This design was run with a modified .lib file in place of the original IHP SG13G2 PDK's. Gate delays, capacitances and power were changed (see the excerpt below), so these are not the results of the original IHP SG13G2. The PDK's .lef, .gds and wire RC files are unchanged.

<file path="src/rtl/serial_subtractor_if.sv">
// +----------------------------------------------------------------------+
// | serial_subtractor_if: request/result bundle for serial_subtractor    |
// | Rev 1.0                                                              |
// +----------------------------------------------------------------------+
`default_nettype none

interface serial_subtractor_if #(
  parameter int WIDTH = 8
);
  logic             start;
  logic [WIDTH-1:0] a;
  logic [WIDTH-1:0] b;
  logic             bin;
  logic             busy;
  logic             done;
  logic [WIDTH-1:0] diff;
  logic             bout;

  modport master (
    output start, a, b, bin,
    input  busy, done, diff, bout
  );

  modport slave (
    input  start, a, b, bin,
    output busy, done, diff, bout
  );
endinterface

`default_nettype wire

</file>
<file path="src/rtl/serial_subtractor.sv">
// +----------------------------------------------------------------------+
// | serial_subtractor: bit-serial a - b - bin, LSB first, one bit/cycle  |
// | Rev 1.0                                                              |
// +----------------------------------------------------------------------+
`default_nettype none

module serial_subtractor #(
  parameter int WIDTH = 8
) (
  input wire logic      clk,
  input wire logic      rst,
  serial_subtractor_if.slave bus
);

  localparam int             CW     = $clog2(WIDTH + 1);
  localparam logic [1:0]     S_IDLE = 2'd0;
  localparam logic [1:0]     S_RUN  = 2'd1;
  localparam logic [1:0]     S_DONE = 2'd2;
  localparam logic [CW-1:0]  C_LAST = CW'(WIDTH - 1);
  localparam logic [CW-1:0]  C_ONE  = CW'(1);

  logic [1:0]       r_state;
  logic [1:0]       w_next;
  logic [WIDTH-1:0] r_a;
  logic [WIDTH-1:0] r_b;
  logic [WIDTH-1:0] r_res;
  logic [WIDTH-1:0] r_diff;
  logic             r_borrow;
  logic             r_bout;
  logic [CW-1:0]    r_cnt;

  logic             w_x;
  logic             w_y;
  logic             w_d;
  logic             w_bo;
  logic             w_accept;
  logic             w_last;
  logic [WIDTH-1:0] w_res_next;

  // single full-subtractor cell fed from the LSBs of the operand shifters
  assign w_x        = r_a[0];
  assign w_y        = r_b[0];
  assign w_d        = w_x ^ w_y ^ r_borrow;
  assign w_bo       = (~w_x & w_y) | (~w_x & r_borrow) | (w_y & r_borrow);
  assign w_res_next = {w_d, r_res[WIDTH-1:1]};

  assign w_accept = bus.start && ((r_state == S_IDLE) || (r_state == S_DONE));
  assign w_last   = (r_state == S_RUN) && (r_cnt == C_LAST);

  always_ff @(posedge clk or posedge rst) begin
    if (rst) begin
      r_state <= S_IDLE;
    end else begin
      r_state <= w_next;
    end
  end

  always_comb begin
    w_next = r_state;
    case (r_state)
      S_IDLE:  if (bus.start) w_next = S_RUN;
      S_RUN:   if (w_last)    w_next = S_DONE;
      S_DONE:  w_next = bus.start ? S_RUN : S_IDLE;
      default: w_next = S_IDLE;
    endcase
  end

  always_comb begin
    bus.busy = 1'b0;
    bus.done = 1'b0;
    case (r_state)
      S_RUN:   bus.busy = 1'b1;
      S_DONE:  bus.done = 1'b1;
      default: ;
    endcase
  end

  always_ff @(posedge clk or posedge rst) begin
    if (rst) begin
      r_a      <= '0;
      r_b      <= '0;
      r_res    <= '0;
      r_borrow <= 1'b0;
      r_cnt    <= '0;
      r_diff   <= '0;
      r_bout   <= 1'b0;
    end else if (w_accept) begin
      r_a      <= bus.a;
      r_b      <= bus.b;
      r_res    <= '0;
      r_borrow <= bus.bin;
      r_cnt    <= '0;
    end else if (r_state == S_RUN) begin
      r_a      <= r_a >> 1;
      r_b      <= r_b >> 1;
      r_res    <= w_res_next;
      r_borrow <= w_bo;
      r_cnt    <= r_cnt + C_ONE;
      // result registers only move on completion so they hold across IDLE/RUN
      if (w_last) begin
        r_diff <= w_res_next;
        r_bout <= w_bo;
      end
    end
  end

  assign bus.diff = r_diff;
  assign bus.bout = r_bout;

endmodule

`default_nettype wire

</file>
<file path="src/flat_wrapper.sv">
// flat-port wrapper written by rule: the top's interface ports become plain ports
module serial_subtractor_flat 
#(
  parameter int WIDTH = 8
)
  (clk, rst, bus_start, bus_a, bus_b, bus_bin, bus_busy, bus_done, bus_diff, bus_bout);
  serial_subtractor_if #(.WIDTH(WIDTH)) bus_i ();
  input wire logic clk;
  input wire logic rst;
  input wire logic [$bits(bus_i.start)-1:0] bus_start;
  input wire logic [$bits(bus_i.a)-1:0] bus_a;
  input wire logic [$bits(bus_i.b)-1:0] bus_b;
  input wire logic [$bits(bus_i.bin)-1:0] bus_bin;
  output wire logic [$bits(bus_i.busy)-1:0] bus_busy;
  output wire logic [$bits(bus_i.done)-1:0] bus_done;
  output wire logic [$bits(bus_i.diff)-1:0] bus_diff;
  output wire logic [$bits(bus_i.bout)-1:0] bus_bout;
  assign bus_i.start = bus_start;
  assign bus_i.a = bus_a;
  assign bus_i.b = bus_b;
  assign bus_i.bin = bus_bin;
  assign bus_busy = bus_i.busy;
  assign bus_done = bus_i.done;
  assign bus_diff = bus_i.diff;
  assign bus_bout = bus_i.bout;
  serial_subtractor #(.WIDTH(WIDTH)) u_core (.clk(clk), .rst(rst), .bus(bus_i));
endmodule
</file>
<file path="config.mk">
export PLATFORM = ihp-sg13g2
export DESIGN_NAME = serial_subtractor_flat
export DESIGN_NICKNAME = d
export VERILOG_FILES = /design/src/rtl/serial_subtractor_if.sv /design/src/rtl/serial_subtractor.sv /design/src/flat_wrapper.sv
export SDC_FILE = /design/constraint.sdc
export NUM_CORES = 1
export LEC_CHECK = 0
export BUFFER_PORTS_ARGS = -buffer_cell sg13g2_buf_2
export CORE_MARGIN = 20
export CORE_UTILIZATION = 60
export CTS_BUF_LIST = sg13g2_buf_8
export CTS_CLUSTER_DIAMETER = 200
export DETAILED_ROUTE_END_ITERATION = 7
export GPL_ROUTABILITY_DRIVEN = 0
export LIB_FILES = /design/modified/sg13g2_stdcell_typ_1p20V_25C.lib
export PLACE_DENSITY = 0.87
export SYNTH_ARGS = -nofsm -noshare
export SYNTH_HDL_FRONTEND = slang
export SYNTH_SLANG_ARGS = --single-unit
</file>
<file path="constraint.sdc">
create_clock -name clk -period 2.9 [get_ports clk]
set_input_delay 0.29 -clock clk [delete_from_list [all_inputs] [get_ports clk]]
set_output_delay 0.29 -clock clk [all_outputs]
set_load 0.05 [all_outputs]
</file>
<file path="ihp-sg13g2_excerpts/config.mk">
# From ihp-sg13g2/config.mk (excerpt)
# The design's config.mk overrides what is set with ?=.
export DONT_USE_CELLS += \
sg13g2_lgcp_1 \
sg13g2_sighold \
sg13g2_slgcp_1 \
sg13g2_dfrbp_2
export CORE_MARGIN ?= 17.5
export PLACE_DENSITY ?= 0.65
export MIN_ROUTING_LAYER    ?= Metal2
export MAX_ROUTING_LAYER    ?= Metal5
</file>
<file path="ihp-sg13g2_excerpts/tech.lef">
# From ihp-sg13g2/lef/sg13g2_tech.lef (excerpt)
LAYER Metal1
  TYPE ROUTING ;
  DIRECTION HORIZONTAL ;
  PITCH 0.42 ;
  WIDTH 0.16 ;
END Metal1
LAYER Metal2
  TYPE ROUTING ;
  DIRECTION VERTICAL ;
  PITCH 0.48 ;
  WIDTH 0.20 ;
END Metal2
LAYER Metal3
  TYPE ROUTING ;
  DIRECTION HORIZONTAL ;
  PITCH 0.42 ;
  WIDTH 0.20 ;
END Metal3
LAYER Metal4
  TYPE ROUTING ;
  DIRECTION VERTICAL ;
  PITCH 0.48 ;
  WIDTH 0.20 ;
END Metal4
LAYER Metal5
  TYPE ROUTING ;
  DIRECTION HORIZONTAL ;
  PITCH 0.42 ;
  WIDTH 0.20 ;
END Metal5
# From ihp-sg13g2/lef/sg13g2_stdcell.lef (excerpt)
SITE CoreSite
  CLASS CORE ;
  SIZE 0.48 BY 3.78 ;
END CoreSite
</file>
<file path="ihp-sg13g2_excerpts/setRC.tcl">
# From ihp-sg13g2/setRC.tcl (excerpt)
# Resistance in kohm and capacitance in pF, per um of wire. Final timing uses extracted values instead.
set_layer_rc -layer Metal2 -resistance 2.53519E-03 -capacitance 1.69121E-04
set_layer_rc -layer Metal3 -resistance 1.54329E-03 -capacitance 1.82832E-04
set_layer_rc -layer Metal4 -resistance 6.31424E-04 -capacitance 1.66454E-04
set_layer_rc -layer Metal5 -resistance 6.84051E-04 -capacitance 8.57431E-05
set_wire_rc -signal -resistance 2.07259E-03 -capacitance 1.73072E-04
set_wire_rc -clock -resistance 2.48603E-03 -capacitance 1.44812E-04
</file>
<file path="ihp-sg13g2_excerpts/modified/cells.lib">
/* modified .lib (not the original values) */
/* Excerpt of the modified library that the flow read. It holds, for a selection of cell families,
   the type with the most instances after synthesis (run 1). Some cells of the worst setup path
   after layout (run 1) are included. Delay tables are given for some arcs of that path, cut to the
   rows and columns near its slews and loads. The other tables are samples, cut to their first index
   points. Other cells, attributes and tables are omitted. */
/* /design/modified/sg13g2_stdcell_typ_1p20V_25C.lib (modified) */
library (sg13g2_stdcell_typ_1p20V_25C) {
  delay_model : table_lookup;
  capacitive_load_unit (1,pf);
  leakage_power_unit : "1pW";
  time_unit : "1ns";
  voltage_unit : "1V";
  input_threshold_pct_fall : 50;
  input_threshold_pct_rise : 50;
  nom_voltage : 1.2;
  output_threshold_pct_fall : 50;
  output_threshold_pct_rise : 50;
  slew_lower_threshold_pct_fall : 20;
  slew_lower_threshold_pct_rise : 20;
  slew_upper_threshold_pct_fall : 80;
  slew_upper_threshold_pct_rise : 80;
  power_lut_template (POWER_7x7ds1) {
    variable_1 : input_transition_time;
    variable_2 : total_output_net_capacitance;
  }
  lu_table_template (TIMING_DELAY_7x7ds1) {
    variable_1 : input_net_transition;
    variable_2 : total_output_net_capacitance;
  }
  power_lut_template (passive_POWER_7x1ds1) {
    variable_1 : input_transition_time;
  }
  cell (sg13g2_a22oi_1) {
    area : 10.8486;
    cell_leakage_power : 87.485;
    pin (Y) {
      direction : "output";
      function : "!((A1*A2)+(B1*B2))";
      max_capacitance : 0.3;
      timing () {
        related_pin : "A1";
        timing_sense : negative_unate;
        timing_type : combinational;
        cell_rise (TIMING_DELAY_7x7ds1) {
          index_1 ("0.0186, 0.0966");
          index_2 ("0.001, 0.0234");
          values ( \
            "0.0454233, 0.155862", \
            "0.0689035, 0.183839" \
          );
        }
      }
    }
    pin (A1) {
      direction : "input";
      capacitance : 0.00384848;
    }
    pin (A2) {
      direction : "input";
      capacitance : 0.00383866;
    }
    pin (B1) {
      direction : "input";
      capacitance : 0.00376696;
    }
    pin (B2) {
      direction : "input";
      capacitance : 0.00373908;
    }
  }
  cell (sg13g2_and3_1) {
    area : 12.7008;
    cell_leakage_power : 80.6641;
    pin (X) {
      direction : "output";
      function : "(A*B*C)";
      max_capacitance : 0.3;
      timing () {
        related_pin : "A";
        timing_sense : positive_unate;
        timing_type : combinational;
        cell_rise (TIMING_DELAY_7x7ds1) {
          index_1 ("0.0186, 0.0966");
          index_2 ("0.001, 0.0234, 0.039");
          values ( \
            "0.0782133, 0.143992, 0.18224", \
            "0.105879, 0.172102, 0.2106" \
          );
        }
      }
    }
    pin (A) {
      direction : "input";
      capacitance : 0.00362608;
    }
    pin (B) {
      direction : "input";
      capacitance : 0.00359561;
    }
    pin (C) {
      direction : "input";
      capacitance : 0.00360715;
    }
  }
  cell (sg13g2_buf_1) {
    area : 7.2576;
    cell_leakage_power : 94.8726;
    pin (X) {
      direction : "output";
      function : "A";
      max_capacitance : 0.3;
    }
    pin (A) {
      direction : "input";
      capacitance : 0.00276134;
    }
  }
  cell (sg13g2_buf_2) {
    area : 9.072;
    pin (X) {
      direction : "output";
      function : "A";
      max_capacitance : 0.6;
      timing () {
        related_pin : "A";
        timing_sense : positive_unate;
        timing_type : combinational;
        cell_rise (TIMING_DELAY_7x7ds1) {
          index_1 ("0.0186, 0.0966, 0.174, 0.3294");
          index_2 ("0.001, 0.0468, 0.078");
          values ( \
            "0.0386871, 0.0870794, 0.117277", \
            "0.0645208, 0.113659, 0.143824", \
            "0.0812358, 0.131396, 0.161607", \
            "0.105426, 0.158505, 0.188224" \
          );
        }
      }
    }
    pin (A) {
      direction : "input";
      capacitance : 0.0031955;
    }
  }
  cell (sg13g2_dfrbpq_1) {
    area : 48.9888;
    cell_leakage_power : 250.153;
    pin (Q) {
      direction : "output";
      function : "IQ";
      max_capacitance : 0.3;
      timing () {
        related_pin : "CLK";
        timing_sense : non_unate;
        timing_type : rising_edge;
        cell_rise (TIMING_DELAY_7x7ds1) {
          index_1 ("0.0186, 0.0966, 0.174");
          index_2 ("0.0234, 0.039");
          values ( \
            "0.252574, 0.301954", \
            "0.29606, 0.345573", \
            "0.325185, 0.374685" \
          );
        }
      }
    }
    pin (CLK) {
      direction : "input";
      capacitance : 0.00290816;
      internal_power () {
        rise_power (passive_POWER_7x1ds1) {
          index_1 ("0.0186, 0.0966");
          values ( \
            "0.015576, 0.0150313" \
          );
        }
      }
    }
    pin (D) {
      direction : "input";
      capacitance : 0.0014906;
    }
    pin (RESET_B) {
      direction : "input";
      capacitance : 0.00534099;
    }
    ff (IQ,IQN) {
      clear : "RESET_B'";
      clocked_on : "CLK";
      next_state : "D";
    }
  }
  cell (sg13g2_inv_1) {
    area : 5.4432;
    cell_leakage_power : 51.0326;
    pin (Y) {
      direction : "output";
      function : "!(A)";
      max_capacitance : 0.3;
    }
    pin (A) {
      direction : "input";
      capacitance : 0.0040431;
    }
  }
  cell (sg13g2_inv_2) {
    area : 7.2576;
    pin (Y) {
      direction : "output";
      function : "!(A)";
      max_capacitance : 0.6;
      timing () {
        related_pin : "A";
        timing_sense : negative_unate;
        timing_type : combinational;
        cell_rise (TIMING_DELAY_7x7ds1) {
          index_1 ("0.174, 0.3294, 0.6408");
          index_2 ("0.001, 0.0468, 0.078");
          values ( \
            "0.0458724, 0.177717, 0.233637", \
            "0.0560265, 0.235417, 0.305867", \
            "0.0674472, 0.318634, 0.413871" \
          );
        }
      }
    }
    pin (A) {
      direction : "input";
      capacitance : 0.00800158;
    }
  }
  cell (sg13g2_mux2_1) {
    area : 18.144;
    cell_leakage_power : 133.023;
    pin (X) {
      direction : "output";
      function : "(!S*A0)+(S*A1)";
      max_capacitance : 0.3;
      timing () {
        related_pin : "A0";
        timing_sense : positive_unate;
        timing_type : combinational;
        cell_rise (TIMING_DELAY_7x7ds1) {
          index_1 ("0.0186, 0.0966, 0.174");
          index_2 ("0.001, 0.0234");
          values ( \
            "0.0645429, 0.122237", \
            "0.0935559, 0.151521", \
            "0.113299, 0.171994" \
          );
        }
      }
      internal_power () {
        related_pin : "S";
        rise_power (POWER_7x7ds1) {
          index_1 ("0.0186, 0.0966, 0.174");
          index_2 ("0.001, 0.0234");
          values ( \
            "0.0087137, 0.00907908", \
            "0.00862601, 0.00897286", \
            "0.00859606, 0.00887494" \
          );
        }
      }
    }
    pin (A0) {
      direction : "input";
      capacitance : 0.00364252;
    }
    pin (A1) {
      direction : "input";
      capacitance : 0.00377884;
    }
    pin (S) {
      direction : "input";
      capacitance : 0.00661591;
    }
  }
  cell (sg13g2_nand2_1) {
    area : 7.2576;
    cell_leakage_power : 79.6207;
    pin (Y) {
      direction : "output";
      function : "!(A*B)";
      max_capacitance : 0.3;
    }
    pin (A) {
      direction : "input";
      capacitance : 0.00438661;
    }
    pin (B) {
      direction : "input";
      capacitance : 0.00452674;
    }
  }
  cell (sg13g2_nand2b_2) {
    area : 14.5152;
    pin (Y) {
      direction : "output";
      function : "!(!A_N*B)";
      max_capacitance : 0.6;
      timing () {
        related_pin : "B";
        timing_sense : negative_unate;
        timing_type : combinational;
        cell_fall (TIMING_DELAY_7x7ds1) {
          index_1 ("0.0186, 0.0966, 0.174, 0.3294");
          index_2 ("0.0468, 0.078");
          values ( \
            "0.156206, 0.23694", \
            "0.206155, 0.2878", \
            "0.249569, 0.336185", \
            "0.317869, 0.418933" \
          );
        }
      }
    }
    pin (A_N) {
      direction : "input";
      capacitance : 0.00334351;
    }
    pin (B) {
      direction : "input";
      capacitance : 0.0085358;
    }
  }
  cell (sg13g2_nor2b_1) {
    area : 9.072;
    cell_leakage_power : 95.0883;
    pin (Y) {
      direction : "output";
      function : "!(A+!B_N)";
      max_capacitance : 0.3;
      timing () {
        related_pin : "A";
        timing_sense : negative_unate;
        timing_type : combinational;
        cell_rise (TIMING_DELAY_7x7ds1) {
          index_1 ("0.0186, 0.0966, 0.174");
          index_2 ("0.001, 0.0234");
          values ( \
            "0.0356752, 0.169769", \
            "0.0588366, 0.205394", \
            "0.0713225, 0.23917" \
          );
        }
      }
    }
    pin (A) {
      direction : "input";
      capacitance : 0.00371282;
    }
    pin (B_N) {
      direction : "input";
      capacitance : 0.00287773;
    }
  }
  cell (sg13g2_o21ai_1) {
    area : 9.072;
    cell_leakage_power : 88.648;
    pin (Y) {
      direction : "output";
      function : "!((A1+A2)*B1)";
      max_capacitance : 0.3;
      timing () {
        related_pin : "A1";
        timing_sense : negative_unate;
        timing_type : combinational;
        cell_rise (TIMING_DELAY_7x7ds1) {
          index_1 ("0.0186, 0.0966");
          index_2 ("0.001, 0.0234, 0.039");
          values ( \
            "0.0561469, 0.187847, 0.278027", \
            "0.0800926, 0.215067, 0.305484" \
          );
        }
      }
      internal_power () {
        related_pin : "B1";
        rise_power (POWER_7x7ds1) {
          index_1 ("0.0186, 0.0966, 0.174");
          index_2 ("0.001, 0.0234");
          values ( \
            "0.00255469, 0.00332939", \
            "0.00232333, 0.00297335", \
            "0.00254701, 0.00275514" \
          );
        }
      }
    }
    pin (A1) {
      direction : "input";
      capacitance : 0.00340527;
    }
    pin (A2) {
      direction : "input";
      capacitance : 0.00337401;
    }
    pin (B1) {
      direction : "input";
      capacitance : 0.00324173;
    }
  }
  cell (sg13g2_or3_1) {
    area : 12.7008;
    cell_leakage_power : 62.1807;
    pin (X) {
      direction : "output";
      function : "(A+B+C)";
      max_capacitance : 0.3;
      timing () {
        related_pin : "A";
        timing_sense : positive_unate;
        timing_type : combinational;
        cell_rise (TIMING_DELAY_7x7ds1) {
          index_1 ("0.0186, 0.0966");
          index_2 ("0.001, 0.0234");
          values ( \
            "0.0516451, 0.105758", \
            "0.0843536, 0.138782" \
          );
        }
      }
    }
    pin (A) {
      direction : "input";
      capacitance : 0.00329467;
    }
    pin (B) {
      direction : "input";
      capacitance : 0.00321009;
    }
    pin (C) {
      direction : "input";
      capacitance : 0.00305191;
    }
  }
  cell (sg13g2_xnor2_1) {
    area : 14.5152;
    cell_leakage_power : 142.18;
    pin (Y) {
      direction : "output";
      function : "!(A^B)";
      max_capacitance : 0.3;
      timing () {
        related_pin : "A";
        timing_sense : non_unate;
        timing_type : combinational;
        cell_rise (TIMING_DELAY_7x7ds1) {
          index_1 ("0.0186, 0.0966");
          index_2 ("0.001, 0.0234");
          values ( \
            "0.0565719, 0.193872", \
            "0.0852153, 0.227326" \
          );
        }
      }
    }
    pin (A) {
      direction : "input";
      capacitance : 0.00640884;
    }
    pin (B) {
      direction : "input";
      capacitance : 0.00580067;
    }
  }
}
</file>
The following results are with the modified .lib, not the original.
# After elaboration in Yosys (flattened, before gate mapping)
# Cells that the tools add are included.
dict set report totals {
  ff_bits 40
  in_bits 20
}
dict set report classes {
  bitwise 9
  mux 16
  addsub 1
  n_eq_ne 5
  n_reduce_logical 7
}
# op count
set ops {}
lappend ops {{8-bit two-way mux} 6}
lappend ops {{4-bit two-way mux} 2}
lappend ops {{2-bit case mux with 3 select lines} 1}
lappend ops {{1-bit two-way mux} 5}
lappend ops {{4-bit by 1-bit adder with 4-bit output (second input constant)} 1}
lappend ops {{4-bit by 3-bit == test with 1-bit output (second input constant)} 1}
lappend ops {{2-bit two-way mux} 2}
lappend ops {{1-bit bitwise AND} 3}
lappend ops {{3-bit AND reduction} 1}
lappend ops {{2-bit by 1-bit == test with 1-bit output (second input constant)} 1}
lappend ops {{2-bit == test (second input constant)} 1}
lappend ops {{1-bit logical AND} 2}
lappend ops {{2-bit zero test} 1}
lappend ops {{2-bit by 1-bit != test with 1-bit output (second input constant)} 1}
lappend ops {{2-bit != test (second input constant)} 1}
lappend ops {{1-bit NOT} 2}
lappend ops {{1-bit bitwise OR} 2}
lappend ops {{2-bit AND reduction} 1}
lappend ops {{2-bit nonzero test} 1}
lappend ops {{1-bit bitwise XOR} 2}
lappend ops {{1-bit logical OR} 1}

# Longest topological paths before layout
# Gate-level depths: netlist (run 1).
dict set report depth {
  word_depth 6
  depth_mapped 5
  mapped_depth_nobuf 4
}

# Worst setup path before layout (run 1)
# OpenSTA, ideal clock, no wires.
dict set report synth_timing {
  kind {register to output}
  start {reg u_core.r_state[0]}
  end {out bus_busy}
  path_stages_with_launch 4
  slack_ns 1.883
  required_ns 2.610
  arrival_ns 0.727
  path_cell_list {dfrbpq_1 nand2b_2 inv_2 buf_1}
}
dict set report synth_between {
  elab_chain_len 2
}
# element line
set synth_lines {}
lappend synth_lines {{start: declaration} serial_subtractor.sv:22} ;# logic [1:0] r_state;
lappend synth_lines {{start signal: assignment} serial_subtractor.sv:54} ;# r_state <= w_next;
lappend synth_lines {{2-bit by 1-bit == test with 1-bit output} serial_subtractor.sv:71} ;# case (r_state)
lappend synth_lines {{1-bit two-way mux} serial_subtractor.sv:71}
lappend synth_lines {{end: declaration} flat_wrapper.sv:14} ;# output wire logic [$bits(bus_i.busy)-1:0] bus_busy;
# Every way passes these cells.

# Worst setup path after layout (run 1)
# Ends and elaborated chain as after synthesis.

# The excerpt's cells in the synthesized netlist (run 1)
# cell count total_area_um2
set synth_cells_by_type {}
lappend synth_cells_by_type {dfrbpq_1 39 1910.6}
lappend synth_cells_by_type {o21ai_1 25 226.8}
lappend synth_cells_by_type {inv_1 19 103.4}
lappend synth_cells_by_type {a22oi_1 13 141.0}
lappend synth_cells_by_type {mux2_1 11 199.6}
lappend synth_cells_by_type {nand2_1 8 58.1}
lappend synth_cells_by_type {buf_1 5 36.3}
lappend synth_cells_by_type {nor2b_1 3 27.2}
lappend synth_cells_by_type {xnor2_1 2 29.0}
lappend synth_cells_by_type {buf_2 2 18.1}
lappend synth_cells_by_type {nand2b_2 1 14.5}
lappend synth_cells_by_type {and3_1 1 12.7}
lappend synth_cells_by_type {or3_1 1 12.7}
lappend synth_cells_by_type {inv_2 1 7.3}
lappend synth_cells_by_type {{other types (13)} 23 243.1}
lappend synth_cells_by_type {{all cells} 154 3040.4}

# Slew, load and delay along the final worst setup path (run 1)
# Loads are pin plus wire capacitance. Wire resistance can move a delay away from a plain table lookup.
dict set report layout_launch {
  kind {register to output}
  launch_clk_at_ns 0.1159
}
# cell arc edge_in_out wire_delay_in_ns input_slew_ns load_pF cell_delay_ns
set layout_arcs {}
lappend layout_arcs {dfrbpq_1 {CLK to Q} {rise to rise} 0.0000 0.0186 0.0362 0.2931}
lappend layout_arcs {nand2b_2 {B to Y} {rise to fall} 0.0003 0.1733 0.0486 0.2540}
lappend layout_arcs {inv_2 {A to Y} {fall to rise} 0.0005 0.2063 0.0365 0.1572}
lappend layout_arcs {buf_1 {A to X} {rise to rise} 0.0009 0.1369 0.0402 0.1429}
lappend layout_arcs {buf_2 {A to X} {rise to rise} 0.0005 0.1168 0.0536 0.1244}
dict set report layout_capture {
  arrival_ns 1.0903
  required_ns 2.6100
  slack_ns 1.5197
}

The following results are with the modified .lib, not the original.
==> impl_metrics.csv, run 1 <==
group,metric,value,unit
worst_setup_path,required,2.61,ns
placed_design,io_buffers,30,
synthesis,synth_cells,154,
synthesis,synth_area,3041,sq um
finish,area_delta_synth_final,17.18,%
drt,antenna_left,0,
grt,grt_pass1_vias,1260,
hold_path,min-delay-path-class,"flip-flop to flip-flop",
synthesis,avgSynthCellArea,19.75,sq um
timing,holdWs,0.3295,ns
timing,slew_viol_final,0,
finish,n_antenna_cell,0,
finish,final_util,74.23,%
clocking,post_cts_resized,0,
clocking,clockRootBuffer,"buf_8",
floorplanning,fp.dieW,111.2,microns
drt,drtPass1Iterations,5,
finish,drive_above_1_share,21.50,%
timing,fanout_violations,0,
worst_setup_path,crit_type,"flip-flop to output port",
clocking,cts_hold_buf,0,
grt,globalRouteOverflowTotal,0,
timing,fin_crit_sh,47.60,%
synthesis,syn_nets,174,
timing,min_period,1.380,ns
timing,slew_headroom,90.49,%
worst_setup_path,cp_data_arrival_time,1.09,ns
hold_path,hold_start,"u_core.bus.diff[0]$_DFFE_PP0P_",
clocking,numCtsBuffers,9,
clocking,clkTransAtPathRegs,0.02,ns
synthesis,yosysWarningCount,1,
clocking,cts_max_level,3,
floorplanning,coreArea,4801,sq um
run_status,status,"finished, final reports clean",
finish,nFillCells,215,
floorplanning,n_tap_cell,0,
worst_setup_path,cp_max_fo,8,
floorplanning,initial_core_util,63.34,%
grt,grt_pass1_wl,8.229,mm
drt,via_per_inst,6.150,
finish,fin_area,3563,sq um
drt,routed_wl,5.199,mm
clocking,cts_setup_buffers,0,
timing,max_freq,724.5,MHz
clocking,insertion_delay,0.12,ns
drt,drcViolationCount,0,
power,power.leakage,0.08042,uW
timing,hold_violations,0,
clocking,cts.sinks,39,
timing,rsz0062_at_grt,"no",
grt,grt_use_total,6.293,%
placed_design,placed_area,3346,sq um
placed_design,dp_cells,190,
timing,report.final.setup_viol,0,
placed_design,dp_hpwl,4.005,mm
drt,wl_per_cell,26.00,microns
synthesis,ys_ff_latch,39,
drt,drt_iter0_markers,125,
job,drv_cap,0,
power,vdd_drop_max,3.758,mV
worst_setup_path,worstSetupEndpointType,"output port",
finish,fin_cells,200,
floorplanning,fp.dieArea,12360,sq um
floorplanning,rows,18,
timing,worst_clock_skew,0.001361,ns
floorplanning,die_y,111.2,microns
grt,grt_max_degree,9,
worst_setup_path,timing.rr.start,"u_core.r_state[0]$_DFFE_PP0P_",
timing,totalNegativeSetupSlack,0,ns
power,power_density,776.5,nW/um^2
synthesis,seq_area_frac_synth,62.84,%
grt,antenna_found_initial,0,
drt,num_vias,1230,
synthesis,yosysUniqueCellTypes,27,
timing,worst_pin_slew,0.2386,ns
clocking,cts_tree,"done",
worst_setup_path,critPathLaunchType,"flip-flop",
finish,nets,221,
worst_setup_path,cp-startpoint,"u_core.r_state[0]$_DFFE_PP0P_",
floorplanning,ios,31,
clocking,clockBufferDepth,2,
## layout by cell type (no fill, tap or decap), types with 2 or more instances in the layout
| master | netlist | layout |
|---|---|---|
| buf_1 | 5 | 14 |
| buf_8 | 0 | 9 |
| xnor2_1 | 2 | 2 |
| inv_1 | 19 | 20 |
| o21ai_1 | 25 | 25 |
| mux2_1 | 11 | 11 |
| a22oi_1 | 13 | 13 |
| a21o_1 | 2 | 2 |
| nand2_1 | 8 | 8 |
| a21oi_1 | 2 | 2 |
| nand3b_1 | 2 | 2 |
| nand3_1 | 5 | 5 |
| nor2b_1 | 3 | 3 |
| nand2b_1 | 2 | 2 |
| dfrbpq_1 | 39 | 39 |
| buf_2 | 2 | 30 |
| nor2_1 | 3 | 3 |
## where the power goes
group	internal (uW)	total [uW]	switching [uW]
clock	366	508	142
sequential	1500	1620	120
combinational	282	639	357
## Yosys cell counts
| cell type | instances | area, sq um |
|---|---|---|
| a21o_1 | 2 | 25.40 |
| a21oi_1 | 2 | 18.14 |
| a221oi_1 | 1 | 14.52 |
| a22oi_1 | 13 | 141.0 |
| and2_1 | 1 | 9.072 |
| and3_1 | 1 | 12.70 |
| buf_1 | 5 | 36.29 |
| buf_2 | 2 | 18.14 |
| buf_4 | 1 | 14.52 |
| dfrbpq_1 | 39 | 1911 |
| inv_1 | 19 | 103.4 |
| inv_2 | 1 | 7.258 |
| mux2_1 | 11 | 199.6 |
| nand2_1 | 8 | 58.06 |
| nand2_2 | 1 | 10.89 |
| nand2b_1 | 2 | 18.14 |
| nand2b_2 | 1 | 14.52 |
| nand3_1 | 5 | 45.36 |
| nand3b_1 | 2 | 25.40 |
| nor2_1 | 3 | 21.77 |
| nor2b_1 | 3 | 27.22 |
| nor3_2 | 1 | 16.33 |
| o21ai_1 | 25 | 226.8 |
| or2_1 | 1 | 9.072 |
| or3_1 | 1 | 12.70 |
| xnor2_1 | 2 | 29.03 |
| xor2_1 | 1 | 14.52 |
## path summary, 6_finish.rpt
check                                            endpoint  slack, ns  cells past startpoint
min in group asynchronous       u_core.r_a[5]$_DFFE_PP0P_       0.56                      2
max in group asynchronous  u_core.bus.diff[7]$_DFFE_PP0P_       1.88                      5
setup / recovery                                 bus_busy       1.52                      4
setup reg to reg           u_core.bus.diff[6]$_DFFE_PP0P_       1.62                      4
hold / removal             u_core.bus.diff[0]$_DFFE_PP0P_       0.33                      1
hold reg to reg            u_core.bus.diff[0]$_DFFE_PP0P_       0.33                      1
## metal layers
metal / vias up / wire (microns) / track usage, %
Metal4: 0 / 111 / 0
Metal2: 556 / 3029 / 17.73
Metal5: - / 0 / 0
Metal3: 26 / 2058 / 8.674
Metal1: 648 / - / -
## cell families after synthesis
family | share of synthesized area (%)
xor+xnor | 1.432
compound gates | 14.01
buf+inv | 5.908
simple gates | 9.250
mux | 6.564
flops | 62.84
## flip-flops by register name, summed over array words and instances (netlist names)
signal           flops
u_core.r_borrow      1
u_core.r_a           8
u_core.r_state       2
u_core.r_res         7
u_core.bus.bout      1
u_core.r_b           8
u_core.bus.diff      8
u_core.r_cnt         4
## worst max-delay path: stages (launching register included)
cell and delay, ns:
dfrbpq_1 0.29, nand2b_2 0.25, inv_2 0.16, buf_1 0.14
buf_2 0.12
## final cells by class
class	count	area, sq um	area share [%]
Inverter	20	110.7	3.106
Multi-Input combinational cell	87	950.7	26.68
Timing Repair Buffer	44	373.8	10.49
Clock buffer	9	212.3	5.957
Clock inverter	1	5.443	0.1527
Sequential cell	39	1911	53.62
## per-stage QoR
stage | total power, uW | worst slack, ns
after detailed placement | 2263 | 1.633
after CTS | 2778 | 1.527
after floorplan | 2075 | 1.558
after global placement | 2229 | 1.707
final | 2767 | 1.520
after global routing | 2863 | 1.439
Note: power is estimated with default switching activity, not from simulation.
==> inputs of run 2 (changes only) <==
--- a/config.mk
+++ b/config.mk
@@ -7,13 +7,13 @@
 export LEC_CHECK = 0
 export BUFFER_PORTS_ARGS = -buffer_cell sg13g2_buf_2
 export CORE_MARGIN = 20
-export CORE_UTILIZATION = 60
+export CORE_UTILIZATION = 51
 export CTS_BUF_LIST = sg13g2_buf_8
 export CTS_CLUSTER_DIAMETER = 200
 export DETAILED_ROUTE_END_ITERATION = 7
 export GPL_ROUTABILITY_DRIVEN = 0
 export LIB_FILES = /design/modified/sg13g2_stdcell_typ_1p20V_25C.lib
-export PLACE_DENSITY = 0.87
+export PLACE_DENSITY = 0.79
 export SYNTH_ARGS = -nofsm -noshare
 export SYNTH_HDL_FRONTEND = slang
 export SYNTH_SLANG_ARGS = --single-unit
==> constraint.sdc (replaced) <==
create_clock -name clk -period 1.2 [get_ports clk]
set_input_delay 0.12 -clock clk [delete_from_list [all_inputs] [get_ports clk]]
set_output_delay 0.12 -clock clk [all_outputs]
set_load 0.05 [all_outputs]
The following results are with the modified .lib, not the original.
==> run 2 against run 1 <==
  * Non-clock buffer count is 9 higher
  * Sequential share of layout area is 1.1 points lower
  * Combinational power grew to 2.6 times the previous value
  * Die area is 11% higher
  * Clock skew is 0.0013 ns higher
  * Clock power is 140% higher
  * Critical path type is now flip-flop to flip-flop
  * Flip-flop and latch count stayed put
  * Global-route usage is 0.41 points lower
  * Worst hold slack worse by 0.17 ns
  * Register-to-register slack worse by 1.5 ns
  * Sequential power is 140% higher
  * Routed wire length is 9.3% higher
  * Highest routed layer is now Metal5
==> impl_metrics.csv, run 2 (same netlist as run 1, synthesis figures left out) <==
group,metric,value,unit
power,p_total,6828,uW
clocking,clockBufferDepth,2,
timing,fin_crit_sh,93.11,%
timing,slew_headroom,90.76,%
drt,via_per_inst,6.311,
timing,fanout_violations,0,
clocking,insertion_delay,0.12,ns
clocking,clkTransAtPathRegs,0.02,ns
worst_setup_path,regToRegSetupSlack,0.08,ns
drt,antenna_left,0,
timing,max_freq,895.0,MHz
worst_setup_path,r2r_cells,4,
finish,final_common_cell,"dfrbpq_1",
worst_setup_path,critPathLaunchType,"flip-flop",
clocking,cts_max_level,3,
grt,grt_use_total,5.879,%
floorplanning,initial_core_util,55.13,%
worst_setup_path,crit_type,"flip-flop to flip-flop",
drt,num_vias,1319,
timing,worst_pin_slew,0.2316,ns
worst_setup_path,timing.rr.start,"u_core.r_cnt[0]$_DFFE_PP0P_",
hold_path,min-delay-path-class,"input pin to flip-flop",
grt,grt_pass1_vias,1380,
worst_setup_path,reg2reg_to,"u_core.bus.diff[3]$_DFFE_PP0P_",
timing,hold_violations,0,
timing,min_period,1.117,ns
power,power_density,1876,nW/um^2
worst_setup_path,cp_data_arrival_time,1.10,ns
drt,wl_per_cell,27.18,microns
worst_setup_path,crit_chain,"nand3_1 -> nor3_2 -> buf_1 -> mux2_1",
finish,nFillCells,273,
drt,drcViolationCount,0,
worst_setup_path,worst_path_largest_cell_delay,0.27,ns
clocking,clockRootBuffer,"buf_8",
grt,grt_pass1_wl,8.762,mm
clocking,cts.sinks,39,
grt,antenna_found_initial,0,
timing,worst_clock_skew,0.002614,ns
finish,final_cell_mix,"39 x dfrbpq_1, 32 x buf_2, 25 x o21ai_1",
hold_path,hold_start,"bus_a[7]",
floorplanning,die_y,117.2,microns
timing,rsz0062_at_grt,"no",
clocking,post_cts_resized,0,
grt,grt_max_degree,9,
timing,slew_viol_final,0,
placed_design,dp_hpwl,4.313,mm
timing,totalNegativeSetupSlack,0,ns
floorplanning,n_tap_cell,0,
run_status,status,"finished, final reports clean",
finish,drive_above_1_share,22.01,%
clocking,numCtsBuffers,9,
floorplanning,fp.dieArea,13740,sq um
timing,holdWs,0.1568,ns
floorplanning,rows,19,
timing,report.final.setup_viol,0,
finish,area_delta_synth_final,19.69,%
finish,nets,230,
worst_setup_path,cp-startpoint,"u_core.r_cnt[0]$_DFFE_PP0P_",
finish,n_antenna_cell,0,
drt,drt_iter0_markers,68,
worst_setup_path,crit_slowest_cell,"dfrbpq_1",
grt,globalRouteOverflowTotal,0,
placed_design,io_buffers,30,
clocking,cts_tree,"done",
drt,drtPass1Iterations,4,
floorplanning,fp.dieW,117.2,microns
clocking,cts_hold_buf,0,
worst_setup_path,worstSetupEndpointType,"flip-flop",
power,vdd_drop_max,19.26,mV
hold_path,hold_depth,3,
floorplanning,coreArea,5516,sq um
power,power.leakage,0.1173,uW
worst_setup_path,required,1.18,ns
hold_path,hold-path-endpoint,"u_core.r_a[7]$_DFFE_PP0P_",
worst_setup_path,cp_max_fo,6,
job,drv_cap,0,
floorplanning,ios,31,
clocking,cts_setup_buffers,0,
drt,routed_wl,5.680,mm
## run 2: final cells by class
class / instances / area [sq um] / share of cell area, %
timing repair buffer: 53 / 450.0 / 12.36
multi-input combinational: 87 / 950.7 / 26.12
clock buffer: 9 / 212.3 / 5.833
clock inverter: 1 / 5.443 / 0.1496
sequential: 39 / 1911 / 52.49
inverter: 20 / 110.7 / 3.041
## run 2: layer usage
metal	global-route usage (%)	up-vias	routed length, microns
Metal1	-	670	-
Metal2	15.35	602	3101
Metal3	8.978	45	2408
Metal4	0	2	158
Metal5	0	-	12
## run 2: worst max-delay path by stage
stage	to
6_report	u_core.bus.diff[3]$_DFFE_PP0P_
5_1_grt	u_core.bus.diff[3]$_DFFE_PP0P_
4_1_cts	bus_busy
2_1_floorplan	u_core.bus.bout$_DFFE_PP0P_
3_5_place_dp	u_core.bus.diff[3]$_DFFE_PP0P_
3_3_place_gp	u_core.bus.diff[7]$_DFFE_PP0P_
## run 2: where the power goes
part	switching [uW]	internal [uW]	total, uW
Combinational	928	758	1690
Clock	346	885	1230
Sequential	287	3620	3910
## run 2: critical path: cells and delay by family, from the launching register on
| kind | cells | cell delay (ns) |
|---|---|---|
| and+or+nand+nor | 2 | 0.40 |
| muxes | 1 | 0.16 |
| DFF | 1 | 0.27 |
| buffers and inverters | 1 | 0.15 |
## run 2: per-stage QoR
step | utilization (%) | setup WS, ns | cell area [sq um] | cells
finish | 65.99 | 0.08266 | 3640 | 209
global route | 65.99 | 0.05494 | 3640 | 209
CTS | 65.59 | 0.03982 | 3618 | 207
detailed placement | 61.64 | 0.08201 | 3400 | 197
global placement | 61.64 | 0.1546 | 3400 | 197
floorplan | - | 0.02807 | 3041 | 154
==> inputs of run 3 (changes only) <==
--- a/config.mk
+++ b/config.mk
@@ -13,7 +13,7 @@
 export DETAILED_ROUTE_END_ITERATION = 7
 export GPL_ROUTABILITY_DRIVEN = 0
 export LIB_FILES = /design/modified/sg13g2_stdcell_typ_1p20V_25C.lib
-export PLACE_DENSITY = 0.79
+export PLACE_DENSITY = 0.76
 export SYNTH_ARGS = -nofsm -noshare
 export SYNTH_HDL_FRONTEND = slang
 export SYNTH_SLANG_ARGS = --single-unit
The following results are with the modified .lib, not the original.
==> run 3 against run 2 <==
  * Sequential share of layout area rose by 0.21 points
  * Clock skew hardly changed
  * Flip-flop and latch count did not move
  * Routed wire length decreased by 5.0%
  * Power decreased by 0.97%
  * Clock power hardly changed
  * First-iteration DRC count rose by 40%
  * Clock-buffer cell count is the same
  * Final area down 0.30%
  * Critical path depth is 1 higher
  * Fmax rose by 1.3%
  * Non-clock buffer count shrank 3
  * Critical endpoint is now bus_busy
  * Largest cell class unchanged
  * Largest power group unchanged
  * Highest routed layer is now Metal4
==> impl_metrics.csv, run 3 (same netlist as run 1, synthesis figures left out) <==
group,metric,value,unit
drt,num_vias,1324,
worst_setup_path,regToRegSetupSlack,0.13,ns
grt,globalRouteOverflowTotal,0,
finish,area_delta_synth_final,19.33,%
clocking,clockBufferDepth,2,
worst_setup_path,worstSetupEndpointType,"output port",
clocking,clkTransAtPathRegs,0.02,ns
floorplanning,fp.dieW,117.2,microns
clocking,insertion_delay,0.12,ns
finish,drive_above_1_share,22.82,%
drt,routed_wl,5.395,mm
clocking,cts_setup_buffers,0,
power,switching_share,22.39,%
grt,antenna_found_initial,0,
finish,n_antenna_cell,0,
power,p_total,6762,uW
worst_setup_path,crit_type,"flip-flop to output port",
floorplanning,initial_core_util,55.13,%
timing,fanout_violations,0,
finish,nets,227,
worst_setup_path,required,1.08,ns
floorplanning,ios,31,
floorplanning,rows,19,
clocking,clockRootBuffer,"buf_8",
hold_path,hold_depth,3,
worst_setup_path,crit_chain,"nand2b_2 -> buf_1 -> inv_2 -> buf_1 -> buf_2",
finish,final_cell_mix,"38 x dfrbpq_1, 32 x buf_2, 25 x o21ai_1",
hold_path,hold-path-endpoint,"u_core.r_a[7]$_DFFE_PP0P_",
power,vdd_drop_max,14.52,mV
drt,via_per_inst,6.427,
finish,final_common_cell,"dfrbpq_1",
timing,slew_viol_final,0,
worst_setup_path,worst_path_largest_cell_delay,0.23,ns
timing,slew_headroom,89.33,%
timing,max_freq,906.4,MHz
drt,drtPass1Iterations,4,
timing,report.final.setup_viol,0,
placed_design,io_buffers,30,
timing,totalNegativeSetupSlack,0,ns
clocking,cts.sinks,39,
power,power_density,1863,nW/um^2
worst_setup_path,cp_max_fo,7,
worst_setup_path,reg2reg_to,"u_core.r_b[7]$_DFFE_PP0P_",
clocking,numCtsBuffers,9,
grt,grt_use_total,5.916,%
timing,fin_crit_sh,91.94,%
timing,fin_ws,0.09671,ns
finish,fin_area,3629,sq um
worst_setup_path,crit_top_cell,"buf_1",
floorplanning,n_tap_cell,0,
drt,drcViolationCount,0,
timing,rsz0062_at_grt,"no",
floorplanning,coreArea,5516,sq um
drt,drt_iter0_markers,95,
placed_design,placed_area,3409,sq um
job,drv_cap,0,
drt,wl_per_cell,26.19,microns
run_status,status,"finished, final reports clean",
timing,worst_pin_slew,0.2676,ns
power,p_clk_share,18.3,%
worst_setup_path,critPathLaunchType,"flip-flop",
power,seq_power_share,57.6,%
clocking,cts_max_level,3,
hold_path,hold_start,"bus_a[7]",
placed_design,pre_cts_ws,0.1336,ns
floorplanning,die_y,117.2,microns
finish,nFillCells,256,
timing,min_period,1.103,ns
power,p_switching,1514,uW
timing,worst_clock_skew,0.002128,ns
clocking,cts_tree,"done",
timing,hold_violations,0,
power,combPwrFrac,24.1,%
drt,antenna_left,0,
floorplanning,fp.dieArea,13740,sq um
hold_path,min-delay-path-class,"input pin to flip-flop",
worst_setup_path,r2r_cells,5,
placed_design,dp_hpwl,4.089,mm
grt,grt_max_degree,9,
power,intPower,5248,uW
worst_setup_path,timing.rr.start,"u_core.r_state[1]$_DFFE_PP0P_",
grt,grt_pass1_wl,8.906,mm
worst_setup_path,crit_slowest_cell,"dfrbpq_1",
worst_setup_path,cp_data_arrival_time,0.98,ns
power,power.leakage,0.1211,uW
grt,grt_pass1_vias,1386,
-- run 3: cell count changes in the layout (fill, tap and decap cells not counted) --
cell,before,now
dfrbpq_1,39,38
buf_8,9,10
buf_1,20,17
buf_4,1,0
dfrbpq_2,0,1
-- run 3: how the worst max path moves through the flow --
stage / startpoint / endpoint / slack [ns]
after floorplan: rst / u_core.bus.bout$_DFFE_PP0P_ / 0.03
after global placement: u_core.r_cnt[1]$_DFFE_PP0P_ / u_core.bus.diff[6]$_DFFE_PP0P_ / 0.18
after detailed placement: u_core.r_cnt[1]$_DFFE_PP0P_ / u_core.bus.diff[4]$_DFFE_PP0P_ / 0.13
after CTS: u_core.r_state[0]$_DFFE_PP0P_ / bus_busy / 0.08
after global routing: u_core.r_state[1]$_DFFE_PP0P_ / u_core.r_b[7]$_DFFE_PP0P_ / 0.02
final: u_core.r_state[1]$_DFFE_PP0P_ / bus_busy / 0.1
-- run 3: routing by layer --
metal	global-route usage, %	wire length [microns]
Metal3	9.237	2363
Metal2	15.18	2781
Metal5	0	0
Metal4	0	250
-- run 3: area by class of cell --
cell class	count	area (sq um)	area share [%]
Inverter	20	110.7	3.050
Sequential cell	39	1912	52.70
Clock buffer	9	212.3	5.850
Timing Repair Buffer	50	437.3	12.05
Multi-Input combinational cell	87	950.7	26.20
Clock inverter	1	5.443	0.1500
-- run 3: power groups by stage --
stage          clock network (uW)  registers, uW  logic [uW]
2_1_floorplan                   0           4080         936
3_3_place_gp                    0           3880        1590
3_5_place_dp                    0           3900        1620
4_1_cts                      1260           3890        1640
5_1_grt                      1300           3940        1780
6_report                     1240           3900        1630
-- run 3: stage by stage --
step | hold WS [ns] | util (%) | cells
3_3_place_gp | 0.2704 | 61.81 | 196
6_report | 0.1610 | 65.79 | 206
5_1_grt | 0.1616 | 65.79 | 206
2_1_floorplan | 0.2213 | - | 154
4_1_cts | 0.1520 | 65.76 | 206
3_5_place_dp | 0.2756 | 61.81 | 196
-- run 3: what timing repair did --
action | CTS | global route
endpoints found under the hold margin | 0 | 0
hold buffers | 0 | 0
gates resized for setup | 0 | 1
setup endpoints to repair | 0 | 1
-- run 3: worst max-delay path: cells and delay by family (launching register included) --
| kind | cells | cell delay (ns) |
|---|---|---|
| AND/OR/NAND/NOR | 1 | 0.17 |
| flip-flops | 1 | 0.23 |
| buffers and inverters | 4 | 0.46 |
